==> config.mk <==
export PLATFORM = asap7
export DESIGN_NAME = as_wb_bridge_p
export DESIGN_NICKNAME = d
export VERILOG_FILES = /design/src/rtl/as_wb_bridge_p.sv
export SDC_FILE = /design/constraint.sdc
export NUM_CORES = 1
export LEC_CHECK = 0
export BUFFER_PORTS_ARGS = -buffer_cell BUFx2_ASAP7_75t_R
export CORE_MARGIN = 1
export CORE_UTILIZATION = 45
export CORNER = WC
export DETAILED_ROUTE_END_ITERATION = 10
export PLACE_DENSITY = 0.69
export SLEW_MARGIN = 5
export SYNTH_ARGS = -nofsm -noshare
export SYNTH_HDL_FRONTEND = slang
export SYNTH_SLANG_ARGS = --single-unit
export TNS_END_PERCENT = 10
==> constraint.sdc <==
# times in ps, capacitances in fF
create_clock -name clk -period 480 [get_ports clk]
set_clock_uncertainty 20 [all_clocks]
set_input_delay 24 -clock clk [delete_from_list [all_inputs] [get_ports clk]]
set_output_delay 24 -clock clk [all_outputs]
set_load 1 [all_outputs]
==> src/rtl/as_wb_bridge_p.sv <==
// Byte-serial command to WishBone master bridge: single read/write, burst read, status replies.
// Optional macro AS_WB_TIMEOUT_EN aborts a WishBone cycle after WB_TIMEOUT unanswered cycles.
module as_wb_bridge_p #(
  parameter int ADDR_BYTES = 2,
  parameter int DATA_BYTES = 2,
  parameter int WB_TIMEOUT = 255
) (
  input  logic                    clk,
  input  logic                    reset,
  input  logic [7:0]              as_data_i,
  input  logic                    as_dstrb_i,
  output logic                    as_busy_o,
  output logic [7:0]              as_data_o,
  output logic                    as_dstrb_o,
  input  logic                    as_busy_i,
  output logic                    wb_cyc_o,
  output logic                    wb_stb_o,
  output logic                    wb_we_o,
  output logic [8*ADDR_BYTES-1:0] wb_adr_o,
  output logic [8*DATA_BYTES-1:0] wb_dat_o,
  input  logic [8*DATA_BYTES-1:0] wb_dat_i,
  input  logic                    wb_ack_i,
  input  logic                    wb_err_i
);

  localparam int AW   = 8 * ADDR_BYTES;
  localparam int DW   = 8 * DATA_BYTES;
  localparam int MAXB = (ADDR_BYTES > DATA_BYTES) ? ADDR_BYTES : DATA_BYTES;
  localparam int BW   = $clog2(MAXB) + 1;
  localparam logic [BW-1:0] ADDR_LAST = BW'(ADDR_BYTES - 1);
  localparam logic [BW-1:0] DATA_LAST = BW'(DATA_BYTES - 1);

  localparam logic [1:0] CMD_RD = 2'd1;
  localparam logic [1:0] CMD_WR = 2'd2;
  localparam logic [1:0] CMD_BR = 2'd3;

  localparam logic [7:0] ST_ACK    = 8'h01;
  localparam logic [7:0] ST_ERR    = 8'h02;
  localparam logic [7:0] ST_BADCMD = 8'h03;

  typedef enum logic [2:0] {
    S_CMD, S_ADDR, S_DATA, S_CNT, S_WB, S_STAT, S_RDATA
  } state_t;

  state_t          r_state;
  logic [1:0]      r_cmd;
  logic [BW-1:0]   r_bcnt;
  logic [7:0]      r_beats;
  logic [7:0]      r_status;
  logic [DW-1:0]   r_rdata;
  logic [AW-1:0]   r_adr;
  logic [DW-1:0]   r_wdat;
  logic            r_cyc;
  logic            r_stb;
  logic            r_we;
  logic [7:0]      r_dout;
  logic            r_dstrb;
  logic            w_accept;
  logic            w_tmo_hit;

  assign as_busy_o  = !(r_state == S_CMD || r_state == S_ADDR ||
                        r_state == S_DATA || r_state == S_CNT);
  assign w_accept   = as_dstrb_i && !as_busy_o;
  assign as_data_o  = r_dout;
  assign as_dstrb_o = r_dstrb;
  assign wb_cyc_o   = r_cyc;
  assign wb_stb_o   = r_stb;
  assign wb_we_o    = r_we;
  assign wb_adr_o   = r_adr;
  assign wb_dat_o   = r_wdat;

`ifdef AS_WB_TIMEOUT_EN
  localparam int TW = $clog2(WB_TIMEOUT + 1);
  logic [TW-1:0] r_tmo;

  // Fires on the edge that would bring the count to WB_TIMEOUT
  assign w_tmo_hit = r_cyc && (r_tmo == TW'(WB_TIMEOUT - 1));

  always_ff @(posedge clk) begin
    if (!reset || r_state != S_WB || !r_cyc) r_tmo <= '0;
    else                                     r_tmo <= r_tmo + TW'(1);
  end
`else
  // No timeout: a stalled slave holds the bridge until ack/err
  assign w_tmo_hit = (WB_TIMEOUT < 0);
`endif

  always_ff @(posedge clk) begin
    if (!reset) begin
      r_state  <= S_CMD;
      r_cmd    <= 2'd0;
      r_bcnt   <= '0;
      r_beats  <= 8'd0;
      r_status <= 8'd0;
      r_rdata  <= '0;
      r_adr    <= '0;
      r_wdat   <= '0;
      r_cyc    <= 1'b0;
      r_stb    <= 1'b0;
      r_we     <= 1'b0;
      r_dout   <= 8'd0;
      r_dstrb  <= 1'b0;
    end else begin
      r_dstrb <= 1'b0;
      case (r_state)
        S_CMD: if (w_accept) begin
          r_bcnt  <= '0;
          r_beats <= 8'd0;
          if (as_data_i == 8'h01 || as_data_i == 8'h02 || as_data_i == 8'h03) begin
            r_cmd   <= as_data_i[1:0];
            r_state <= S_ADDR;
          end else begin
            r_cmd    <= 2'd0;
            r_status <= ST_BADCMD;
            r_state  <= S_STAT;
          end
        end
        S_ADDR: if (w_accept) begin
          r_adr[8*r_bcnt +: 8] <= as_data_i;
          if (r_bcnt == ADDR_LAST) begin
            r_bcnt <= '0;
            case (r_cmd)
              CMD_WR:  r_state <= S_DATA;
              CMD_BR:  r_state <= S_CNT;
              default: r_state <= S_WB;
            endcase
          end else begin
            r_bcnt <= r_bcnt + BW'(1);
          end
        end
        S_DATA: if (w_accept) begin
          r_wdat[8*r_bcnt +: 8] <= as_data_i;
          if (r_bcnt == DATA_LAST) begin
            r_bcnt  <= '0;
            r_state <= S_WB;
          end else begin
            r_bcnt <= r_bcnt + BW'(1);
          end
        end
        S_CNT: if (w_accept) begin
          r_beats <= as_data_i;
          r_state <= S_WB;
        end
        // First cycle in WB raises the strobe; afterwards wait for ack/err/timeout
        S_WB: begin
          if (!r_cyc) begin
            r_cyc <= 1'b1;
            r_stb <= 1'b1;
            r_we  <= (r_cmd == CMD_WR);
          end else if (wb_err_i || w_tmo_hit) begin
            r_cyc    <= 1'b0;
            r_stb    <= 1'b0;
            r_we     <= 1'b0;
            r_status <= ST_ERR;
            r_state  <= S_STAT;
          end else if (wb_ack_i) begin
            r_cyc    <= 1'b0;
            r_stb    <= 1'b0;
            r_we     <= 1'b0;
            r_rdata  <= wb_dat_i;
            r_status <= ST_ACK;
            r_state  <= S_STAT;
          end
        end
        S_STAT: if (!as_busy_i) begin
          r_dout  <= r_status;
          r_dstrb <= 1'b1;
          r_bcnt  <= '0;
          if (r_status == ST_ACK && r_cmd != CMD_WR) r_state <= S_RDATA;
          else                                       r_state <= S_CMD;
        end
        S_RDATA: if (!as_busy_i) begin
          r_dout  <= r_rdata[8*r_bcnt +: 8];
          r_dstrb <= 1'b1;
          if (r_bcnt == DATA_LAST) begin
            r_bcnt <= '0;
            if (r_beats != 8'd0) begin
              r_beats <= r_beats - 8'd1;
              r_adr   <= r_adr + AW'(1);
              r_state <= S_WB;
            end else begin
              r_state <= S_CMD;
            end
          end else begin
            r_bcnt <= r_bcnt + BW'(1);
          end
        end
        default: r_state <= S_CMD;
      endcase
    end
  end

endmodule

==> impl_metrics.env, run 1 <==
export IMPL_run_status="finished, final reports clean"
export IMPL_clk_pin_slew_worst_paths_ps=33
export IMPL_die_width_um=14.2
export IMPL_preCtsSetupSlack_ps=19.9
export IMPL_synthFlopType="DFFHQNx1"
export IMPL_num_rows=44
export IMPL_hold_path_class="primary input to flip-flop"
export IMPL_timing_worst_slew_pin_value_ps=181
export IMPL_antenna_cells_inserted=0
export IMPL_routed_length_per_placed_instance_um=1.91
export IMPL_start_util_pct=46.3
export IMPL_groute_layer_m4_usage_pct=3.18
export IMPL_crit_buf_inv=2
export IMPL_drv_slew=0
export IMPL_num_vias=5120
export IMPL_power_density_nw_per_um2=7200
export IMPL_groute_usage_overall_pct=8.51
export IMPL_setup_viol=0
export IMPL_post_route_min_period_ps=466
export IMPL_crit_reg_reg_startpoint="r_state[0]"
export IMPL_path_class="flip-flop to flip-flop"
export IMPL_clock_tree_root_cell="BUFx4"
export IMPL_most_common_cell_after_layout_fill_and_taps_aside="BUFx2"
export IMPL_critical_path_arrival_ps=519
export IMPL_grt_start_max_net_pins=34
export IMPL_worst_r2r_setup_slack_ps=14
export IMPL_final_hold_violation_count=0
export IMPL_drcViolationCount=0
export IMPL_die_area_um2=201
export IMPL_mostFrequentLayoutCells="BUFx2 (152), DFFHQNx1 (76), INVx1 (69)"
export IMPL_post_synth_inst_count=556
export IMPL_cts_htree_levels=3
export IMPL_timing_critical_path_cells="BUFx2 -> AND3x1 -> BUFx3 -> OA21x2 -> OR3x1 -> OA222x2"
export IMPL_instances_no_fill=721
export IMPL_period_share_pct=97.0
export IMPL_power_leakage_nw=992
export IMPL_clockBufferDepth=2
export IMPL_area_delta_synth_final_pct=11.8
export IMPL_regToRegEndpoint="wb_adr_o[10]"
export IMPL_worst_slew_margin_rel_pct=43.5
export IMPL_grt_overflow_total=0
export IMPL_die_height_um=14.2
export IMPL_totalNegativeSetupSlack_ps=0
export IMPL_worst_setup_path_startpoint="r_state[0]"
export IMPL_min_delay_worst_endpoint="r_status[0]"
export IMPL_ioPinCount=75
export IMPL_post_dp_hpwl_um=972
export IMPL_worst_hold_startpoint="wb_err_i"
export IMPL_viasPerCell=7.10
export IMPL_netlist_area_um2=66.8
export IMPL_final_net_count=660
export IMPL_grt_pass1_vias=4695
export IMPL_drt_wl_total_mm=1.37
export IMPL_synth_seq_cells=77
export IMPL_drive_gt1_share_pct=46.4
export IMPL_placedCellCount=653
export IMPL_grt_util_m2_pct=19.2
export IMPL_worstSetupStartpointType="flip-flop"
export IMPL_critPathMaxFanout=19
export IMPL_max_cap_violations=0
export IMPL_critical_path_required_ps=533
export IMPL_cts_post_setup_buffers_inserted=0
export IMPL_final_setup_worst_slack_ps=14.2
export IMPL_total_power_mw=0.537
export IMPL_detail_route_iter0_violations=190
export IMPL_cp_depth=6
export IMPL_max_fclk_ghz=2.15
export IMPL_cts_tree="built"
export IMPL_cts_bufs_inserted=9
export IMPL_hold_path_depth=4
export IMPL_place_gp_congestion=0.561
export IMPL_postSynth_asyncResetShare_pct=0
export IMPL_synth_lib_cells_used_distinct=40
export IMPL_warnings_synthesis=1
export IMPL_cpMaxStageDelayCell="DFFHQNx1"
export IMPL_fin_util_pct=51.7
export IMPL_ant_nets=0
export IMPL_vdd_drop_max_mv=1.90
export IMPL_port_buffers=74
export IMPL_setup_repair_after_global_routing_missed_its_margin="false"
export IMPL_num_fill_cells=774
export IMPL_globalRoute_busiestLayer="M2"
export IMPL_firstDrtPassIters=4
export IMPL_critPathTopFamily="buffers and inverters"
export IMPL_globalRoutem3Util_pct=16.2
export IMPL_worst_skew_pair_late_latency_ps=93
export IMPL_rr_worst_depth=6
export IMPL_cts_sinks=77
export IMPL_synthesis_nets=586
export IMPL_floorplan_core_area_um2=144
export IMPL_first_pass_grt_wire_length_mm=2.17
export IMPL_cp_peak_stage_delay_ps=89
export IMPL_synthesis_area_per_instance_um2=0.120
export IMPL_seq_area_frac_synth_pct=33.6
export IMPL_worstSetupEndpointType="flip-flop"
[layer usage]
layer,up-vias,wire length (um)
M3,295,645
M2,2738,537
M4,61,133
M7,-,0
M5,0,57
M1,2026,-
M6,0,0
[flip-flops by register name, indices dropped and copies added (netlist names), 2 cells and up]
name       flops
r_status       2
r_rdata       16
r_state        3
r_cmd          2
wb_adr_o      16
r_bcnt         2
r_beats        8
wb_dat_o      16
as_data_o      8
[per-stage QoR]
stage	hold slack (ps)	area [um2]
5_1_grt	0.337	74.6
6_report	8.68	74.6
3_5_place_dp	60.0	69.2
4_1_cts	2.11	74.6
3_3_place_gp	59.7	69.2
2_1_floorplan	24.6	66.8
[area by class of cell]
cell class,instances,area [um2],share of cell area (%)
sequential,77,22.5,30.1
tap,88,2.57,3.44
multi-input combinational,316,33.6,45.0
clock inverter,3,0.248,0.332
inverter,71,3.13,4.20
timing repair buffer,155,11.4,15.3
clock buffer,11,1.24,1.66
[worst reg2reg max path, stage delays in order, from the launching register on]
cell and delay, ps:
DFFHQNx1 89, BUFx2 62, AND3x1 78, BUFx3 70
OA21x2 54, OR3x1 27, OA222x2 48
[kinds of logic after synthesis]
family                    Yosys count  share of synthesized area, %
buffers and inverters             163                          16.1
xor gates and xnor gates            3                         0.721
and+or+nand+nor                   166                          22.5
DFF                                77                          33.6
AOI/OAI and AO/OA                 147                          27.0
[what timing repair did]
item / in CTS / in global routing
endpoints found under the hold margin: 49 / 2
hold buffers: 53 / 1
setup endpoints to repair: 0 / 1
gates resized for setup: 0 / 1
[cells in the mapped netlist (all sizes together), types with 2 or more instances]
cell | count | area share, %
BUF | 92 | 11
DFFHQN | 77 | 34
INV | 71 | 4.7
OA211 | 48 | 8.4
NAND2 | 45 | 5.9
AND2 | 42 | 5.5
OR3 | 27 | 3.5
AO21 | 21 | 2.8
AO32 | 21 | 3.7
OA21 | 15 | 2.3
AND3 | 13 | 1.7
OR4 | 13 | 2.0
NOR2 | 12 | 1.6
AOI21 | 6 | 1.0
OAI22 | 6 | 1.3
AOI211 | 5 | 1.3
AND4 | 4 | 0.61
AO22 | 4 | 0.79
OR2 | 4 | 0.52
AO221 | 3 | 0.66
AOI22 | 3 | 0.66
OA31 | 3 | 0.98
OAI21 | 3 | 0.52
OR5 | 3 | 0.52
AO222 | 2 | 0.52
AO31 | 2 | 0.70
AOI221 | 2 | 0.61
XNOR2 | 2 | 0.48
[where the power goes]
part | internal, mW | switching, mW | total, mW
logic | 0.123 | 0.131 | 0.255
clock network | 0.0386 | 0.0498 | 0.0885
registers | 0.181 | 0.0131 | 0.194
[worst max path at each step]
| stage | end | slack, ps |
|---|---|---|
| after global routing | wb_adr_o[10] | 5 |
| after global placement | wb_dat_o[6] | 28 |
| after floorplan | r_rdata[0] | 0.02 |
| final | wb_adr_o[10] | 14 |
| after CTS | wb_dat_o[4] | 19 |
| after detailed placement | wb_dat_o[4] | 20 |
Note: power is estimated with default switching activity, not from simulation.
==> run 2: changes to the inputs <==
- CELL_PAD_IN_SITES_DETAIL_PLACEMENT: default -> 1
- CELL_PAD_IN_SITES_GLOBAL_PLACEMENT: default -> 2
- CORE_UTILIZATION: 45 -> 33
- PLACE_DENSITY: 0.69 -> default
- PLACE_DENSITY_LB_ADDON: default -> 0.1
==> run 2 against run 1 <==
Net effect: design area grew 3.1%; die area increased by 31%; combinational power rose by 5%; sequential power hardly changed; setup slack got worse by 3.3 ps; clock power rose by 33%; core utilization fell by 13 points; critical path type unchanged; largest cell class unchanged.
==> impl_metrics.env, run 2 (synthesis results as in run 1) <==
export IMPL_run_status="finished, final reports clean"
export IMPL_first_pass_grt_wire_length_mm=2.57
export IMPL_period_share_pct=97.7
export IMPL_setup_viol=0
export IMPL_vdd_drop_max_mv=2.34
export IMPL_groute_usage_overall_pct=7.66
export IMPL_clockBufferDepth=2
export IMPL_hold_path_class="primary input to flip-flop"
export IMPL_die_area_um2=263
export IMPL_detail_route_iter0_violations=88
export IMPL_path_class="flip-flop to flip-flop"
export IMPL_grt_start_max_net_pins=81
export IMPL_mostFrequentLayoutCells="BUFx2 (164), DFFHQNx1 (77), INVx1 (69)"
export IMPL_die_height_um=16.2
export IMPL_most_common_cell_after_layout_fill_and_taps_aside="BUFx2"
export IMPL_max_cap_violations=0
export IMPL_worst_skew_pair_late_latency_ps=95
export IMPL_cts_bufs_inserted=9
export IMPL_cts_sinks=77
export IMPL_floorplan_core_area_um2=199
export IMPL_power_density_nw_per_um2=7540
export IMPL_drt_wl_total_mm=1.65
export IMPL_port_buffers=74
export IMPL_ioPinCount=75
export IMPL_num_rows=52
export IMPL_place_gp_congestion=0.563
export IMPL_drive_gt1_share_pct=47.8
export IMPL_timing_worst_slew_pin_value_ps=200
export IMPL_firstDrtPassIters=4
export IMPL_worstSetupStartpointType="flip-flop"
export IMPL_clock_tree_root_cell="BUFx4"
export IMPL_finalHoldWorstSlack_ps=7.24
export IMPL_globalRoute_busiestLayer="M2"
export IMPL_num_vias=5287
export IMPL_power_leakage_nw=1030
export IMPL_clk_pin_slew_worst_paths_ps=41
export IMPL_drcViolationCount=0
export IMPL_start_util_pct=33.6
export IMPL_post_route_min_period_ps=469
export IMPL_cpMaxStageDelayCell="DFFHQNx1"
export IMPL_area_delta_synth_final_pct=15.3
export IMPL_m3_length_um=757
export IMPL_final_net_count=676
export IMPL_critical_path_arrival_ps=521
export IMPL_grt_overflow_total=0
export IMPL_grt_util_m2_pct=18.8
export IMPL_dr_wl_m4_um=79
export IMPL_post_dp_hpwl_mm=1.16
export IMPL_cts_htree_levels=3
export IMPL_viasPerCell=7.00
export IMPL_routed_length_per_placed_instance_um=2.19
export IMPL_grt_pass1_vias=5045
export IMPL_post_dp_cell_area_um2=70.4
export IMPL_worst_slew_margin_rel_pct=37.5
export IMPL_final_hold_violation_count=0
export IMPL_final_cell_area_um2=77.0
export IMPL_globalRoutem3Util_pct=14.5
export IMPL_cp_peak_stage_delay_ps=118
export IMPL_die_width_um=16.2
export IMPL_critPathMaxFanout=33
export IMPL_wl_m2_um=757
export IMPL_drv_slew=0
export IMPL_worstSetupEndpointType="flip-flop"
export IMPL_setup_repair_after_global_routing_missed_its_margin="true"
export IMPL_groute_layer_m4_usage_pct=1.49
export IMPL_crit_buf_inv=2
export IMPL_max_fclk_ghz=2.13
export IMPL_critPathTopFamily="simple AND/OR/NAND/NOR gates"
export IMPL_critical_path_required_ps=532
export IMPL_timing_critical_path_cells="BUFx2 -> OR3x1 -> OR4x1 -> BUFx6f -> NAND2x1 -> OA211x2"
export IMPL_cts_tree="built"
export IMPL_antenna_cells_inserted=0
export IMPL_ant_nets=0
==> run 2: cell count changes in the layout (fill, tap and decap cells not counted), sizes merged <==
cell / change
BUF: +18
==> run 2: final cells by class <==
cell class	instances	area, um2
Clock buffer	13	1.88
Clock inverter	3	0.248
Fill cell	1276	122
Inverter	71	3.13
Multi-Input combinational cell	316	33.6
Sequential cell	77	22.5
Tap cell	104	3.03
Timing Repair Buffer	171	12.7
==> run 2: worst paths after layout <==
path | from | to | cells after the start | slack (ps)
min | wb_dat_i[5] | r_rdata[5] | 4 | 7
max | r_state[2] | r_rdata[10] | 6 | 11
min reg2reg | wb_adr_o[7] | wb_adr_o[7] | 1 | 75
max reg2reg | r_state[2] | r_rdata[10] | 6 | 11
==> run 2: report_power, final <==
group / internal [mW] / switching (mW)
Clock: 0.0617 / 0.0566
Sequential: 0.180 / 0.0127
Combinational: 0.130 / 0.138
==> run 2: tightest hold or removal path: cells and delay by family <==
kind                   cells  cell delay (ps)
buffers and inverters      3               76
AOI/OAI and AO/OA          1               46
==> run 2: layer usage <==
layer  vias up  part of all wire [%]
M1        2060                     -
M2        2946                    46
M3         220                    46
M4          61                   4.8
M5           0                   3.6
M6           0                     0
M7           -                     0
==> run 2: what timing repair did <==
action / in CTS / in global routing
hold buffers: 52 / 8
resized for setup: 0 / 1
endpoints found under the hold margin: 47 / 8
endpoints found under the setup margin: 0 / 7
setup buffers: 0 / 1
==> run 2: stage by stage <==
| stage | setup TNS [ps] | std cells | power (mW) | setup WS, ps | util [%] |
|---|---|---|---|---|---|
| after global placement | 0 | 678 | 0.460 | 3.94 | 35.4 |
| after CTS | 0 | 746 | 0.581 | 0.640 | 38.4 |
| final | 0 | 755 | 0.580 | 10.9 | 38.7 |
| after detailed placement | 0 | 678 | 0.460 | 7.50 | 35.4 |
| after global routing | -4.20 | 755 | 0.603 | -2.16 | 38.7 |
| after floorplan | 0 | 556 | 0.425 | 0.0187 | - |
==> run 3: changes to the inputs <==
- clock period: 480 -> 425 ps (I/O delays scaled with it)
==> run 3 against run 2 <==
Net effect: the flow now finishes with violations (negative setup slack); power grew 12%; core utilization grew 1.4 points; critical path depth shrank 1; critical path type unchanged; largest power group unchanged.
==> impl_metrics.env, run 3 (synthesis results as in run 1) <==
export IMPL_run_status="finished, violations left"
export IMPL_failed_checks="negative setup slack"
export IMPL_grt_pass1_vias=5238
export IMPL_crit_reg_reg_startpoint="wb_adr_o[7]"
export IMPL_clk_pin_slew_worst_paths_ps=39
export IMPL_m3_length_um=788
export IMPL_vdd_drop_max_mv=2.37
export IMPL_max_cap_violations=0
export IMPL_die_height_um=16.2
export IMPL_detail_route_iter0_violations=114
export IMPL_port_buffers=74
export IMPL_max_fclk_ghz=2.30
export IMPL_power_density_nw_per_um2=8160
export IMPL_rr_worst_depth=5
export IMPL_path_class="flip-flop to flip-flop"
export IMPL_power_leakage_nw=1100
export IMPL_hold_path_class="primary input to flip-flop"
export IMPL_die_width_um=16.2
export IMPL_final_cell_area_um2=79.8
export IMPL_critical_path_required_ps=500
export IMPL_num_vias=5243
export IMPL_routed_length_per_placed_instance_um=2.11
export IMPL_cts_htree_levels=3
export IMPL_grt_overflow_total=0
export IMPL_clockBufferDepth=2
export IMPL_firstDrtPassIters=2
export IMPL_placedCellCount=708
export IMPL_grt_start_max_net_pins=81
export IMPL_viasPerCell=6.65
export IMPL_area_delta_synth_final_pct=19.5
export IMPL_final_net_count=709
export IMPL_period_share_pct=102
export IMPL_min_delay_worst_endpoint="r_status[0]"
export IMPL_total_power_mw=0.651
export IMPL_first_pass_grt_wire_length_mm=2.62
export IMPL_worst_hold_startpoint="wb_err_i"
export IMPL_worst_skew_pair_late_latency_ps=94
export IMPL_antenna_cells_inserted=0
export IMPL_ioPinCount=75
export IMPL_final_hold_violation_count=0
export IMPL_worst_slew_margin_rel_pct=47.3
export IMPL_die_area_um2=263
export IMPL_dr_wl_m4_um=92
export IMPL_mostFrequentLayoutCells="BUFx2 (182), DFFHQNx1 (77), INVx1 (68)"
export IMPL_critPathMaxFanout=5
export IMPL_most_common_cell_after_layout_fill_and_taps_aside="BUFx2"
export IMPL_post_dp_cell_area_um2=73.1
export IMPL_floorplan_core_area_um2=199
export IMPL_drcViolationCount=0
export IMPL_worstSetupEndpointType="flip-flop"
export IMPL_clock_tree_root_cell="BUFx4"
export IMPL_drv_slew=0
export IMPL_num_rows=52
export IMPL_cts_bufs_inserted=9
export IMPL_finalHoldWorstSlack_ps=5.69
export IMPL_worstSetupStartpointType="flip-flop"
export IMPL_hold_path_depth=4
export IMPL_cts_sinks=77
export IMPL_drive_gt1_share_pct=50.7
export IMPL_groute_usage_overall_pct=7.76
export IMPL_worst_setup_path_startpoint="wb_adr_o[7]"
export IMPL_wl_m2_um=733
export IMPL_cts_tree="built"
export IMPL_post_route_min_period_ps=435
export IMPL_regToRegEndpoint="wb_adr_o[12]"
export IMPL_start_util_pct=33.6
export IMPL_worst_r2r_setup_slack_ps=-10
export IMPL_setup_viol=28
export IMPL_drt_wl_total_mm=1.67
export IMPL_ant_nets=0
export IMPL_timing_worst_slew_pin_value_ps=169
export IMPL_place_gp_congestion=0.564
export IMPL_post_dp_hpwl_mm=1.16
export IMPL_instances_no_fill=788
export IMPL_final_setup_worst_slack_ps=-10.4
export IMPL_critical_path_arrival_ps=510
export IMPL_setup_repair_after_global_routing_missed_its_margin="true"
==> run 3: changes by cell type in the layout (fill, tap and decap cells not counted), sizes merged <==
cell,change
BUF,+31
AOI21,+1
INV,+1
==> run 3: area by class of cell <==
cell class,instances,area [um2]
clock buffers,12,1.27
clock inverters,4,0.379
fillers,1303,119
inverters,71,3.15
multi-input cells,317,33.8
flip-flops and latches,77,22.5
well taps,104,3.03
repair buffers,203,15.7
==> run 3: routing by layer <==
| metal | global-route usage (%) | up-vias | share of wire [%] |
|---|---|---|---|
| M1 | - | 2128 | - |
| M2 | 18.1 | 2874 | 44 |
| M3 | 15.4 | 184 | 47 |
| M4 | 2.02 | 57 | 5.5 |
| M5 | 2.11 | 0 | 3.1 |
| M6 | 0 | 0 | 0 |
| M7 | 0 | - | 0 |
==> run 3: worst max-delay path by stage <==
stage	to	slack, ps	cells after the start
6_report	wb_adr_o[12]	-10	5
2_1_floorplan	r_rdata[0]	-39	9
3_5_place_dp	wb_adr_o[10]	-5	6
4_1_cts	r_beats[0]	-10	5
3_3_place_gp	wb_adr_o[1]	-5	5
5_1_grt	r_beats[0]	-24	5
==> run 3: power breakdown <==
group / total, mW / internal [mW] / switching (mW)
logic: 0.326 / 0.163 / 0.162
registers: 0.216 / 0.204 / 0.0119
clock network: 0.108 / 0.0455 / 0.0629
total: 0.651 / 0.412 / 0.237
==> run 3: through the flow <==
stage / utilization (%) / setup slack (ps) / setup TNS [ps]
6_report: 40.2 / -10.4 / -105
3_3_place_gp: 36.8 / -5.42 / -39.6
4_1_cts: 39.7 / -9.55 / -124
3_5_place_dp: 36.8 / -5.48 / -35.0
2_1_floorplan: - / -38.6 / -1027
5_1_grt: 40.2 / -24.0 / -698
==> run 3: what timing repair did <==
item                                   in CTS  in global routing
setup buffers                               0                  1
setup endpoints to repair                  39                 61
pin swaps                                   3                  3
hold buffers                               55                  7
resized for setup                           3                  6
cloned                                      0                  1
endpoints found under the hold margin      45                  7
==> run 3: worst max-delay path: stages, from the launching register on <==
cell      delay, ps
DFFHQNx1         85
OR5x1            87
OR4x1            84
AND2x2           46
OR4x1            58
OA211x2          56
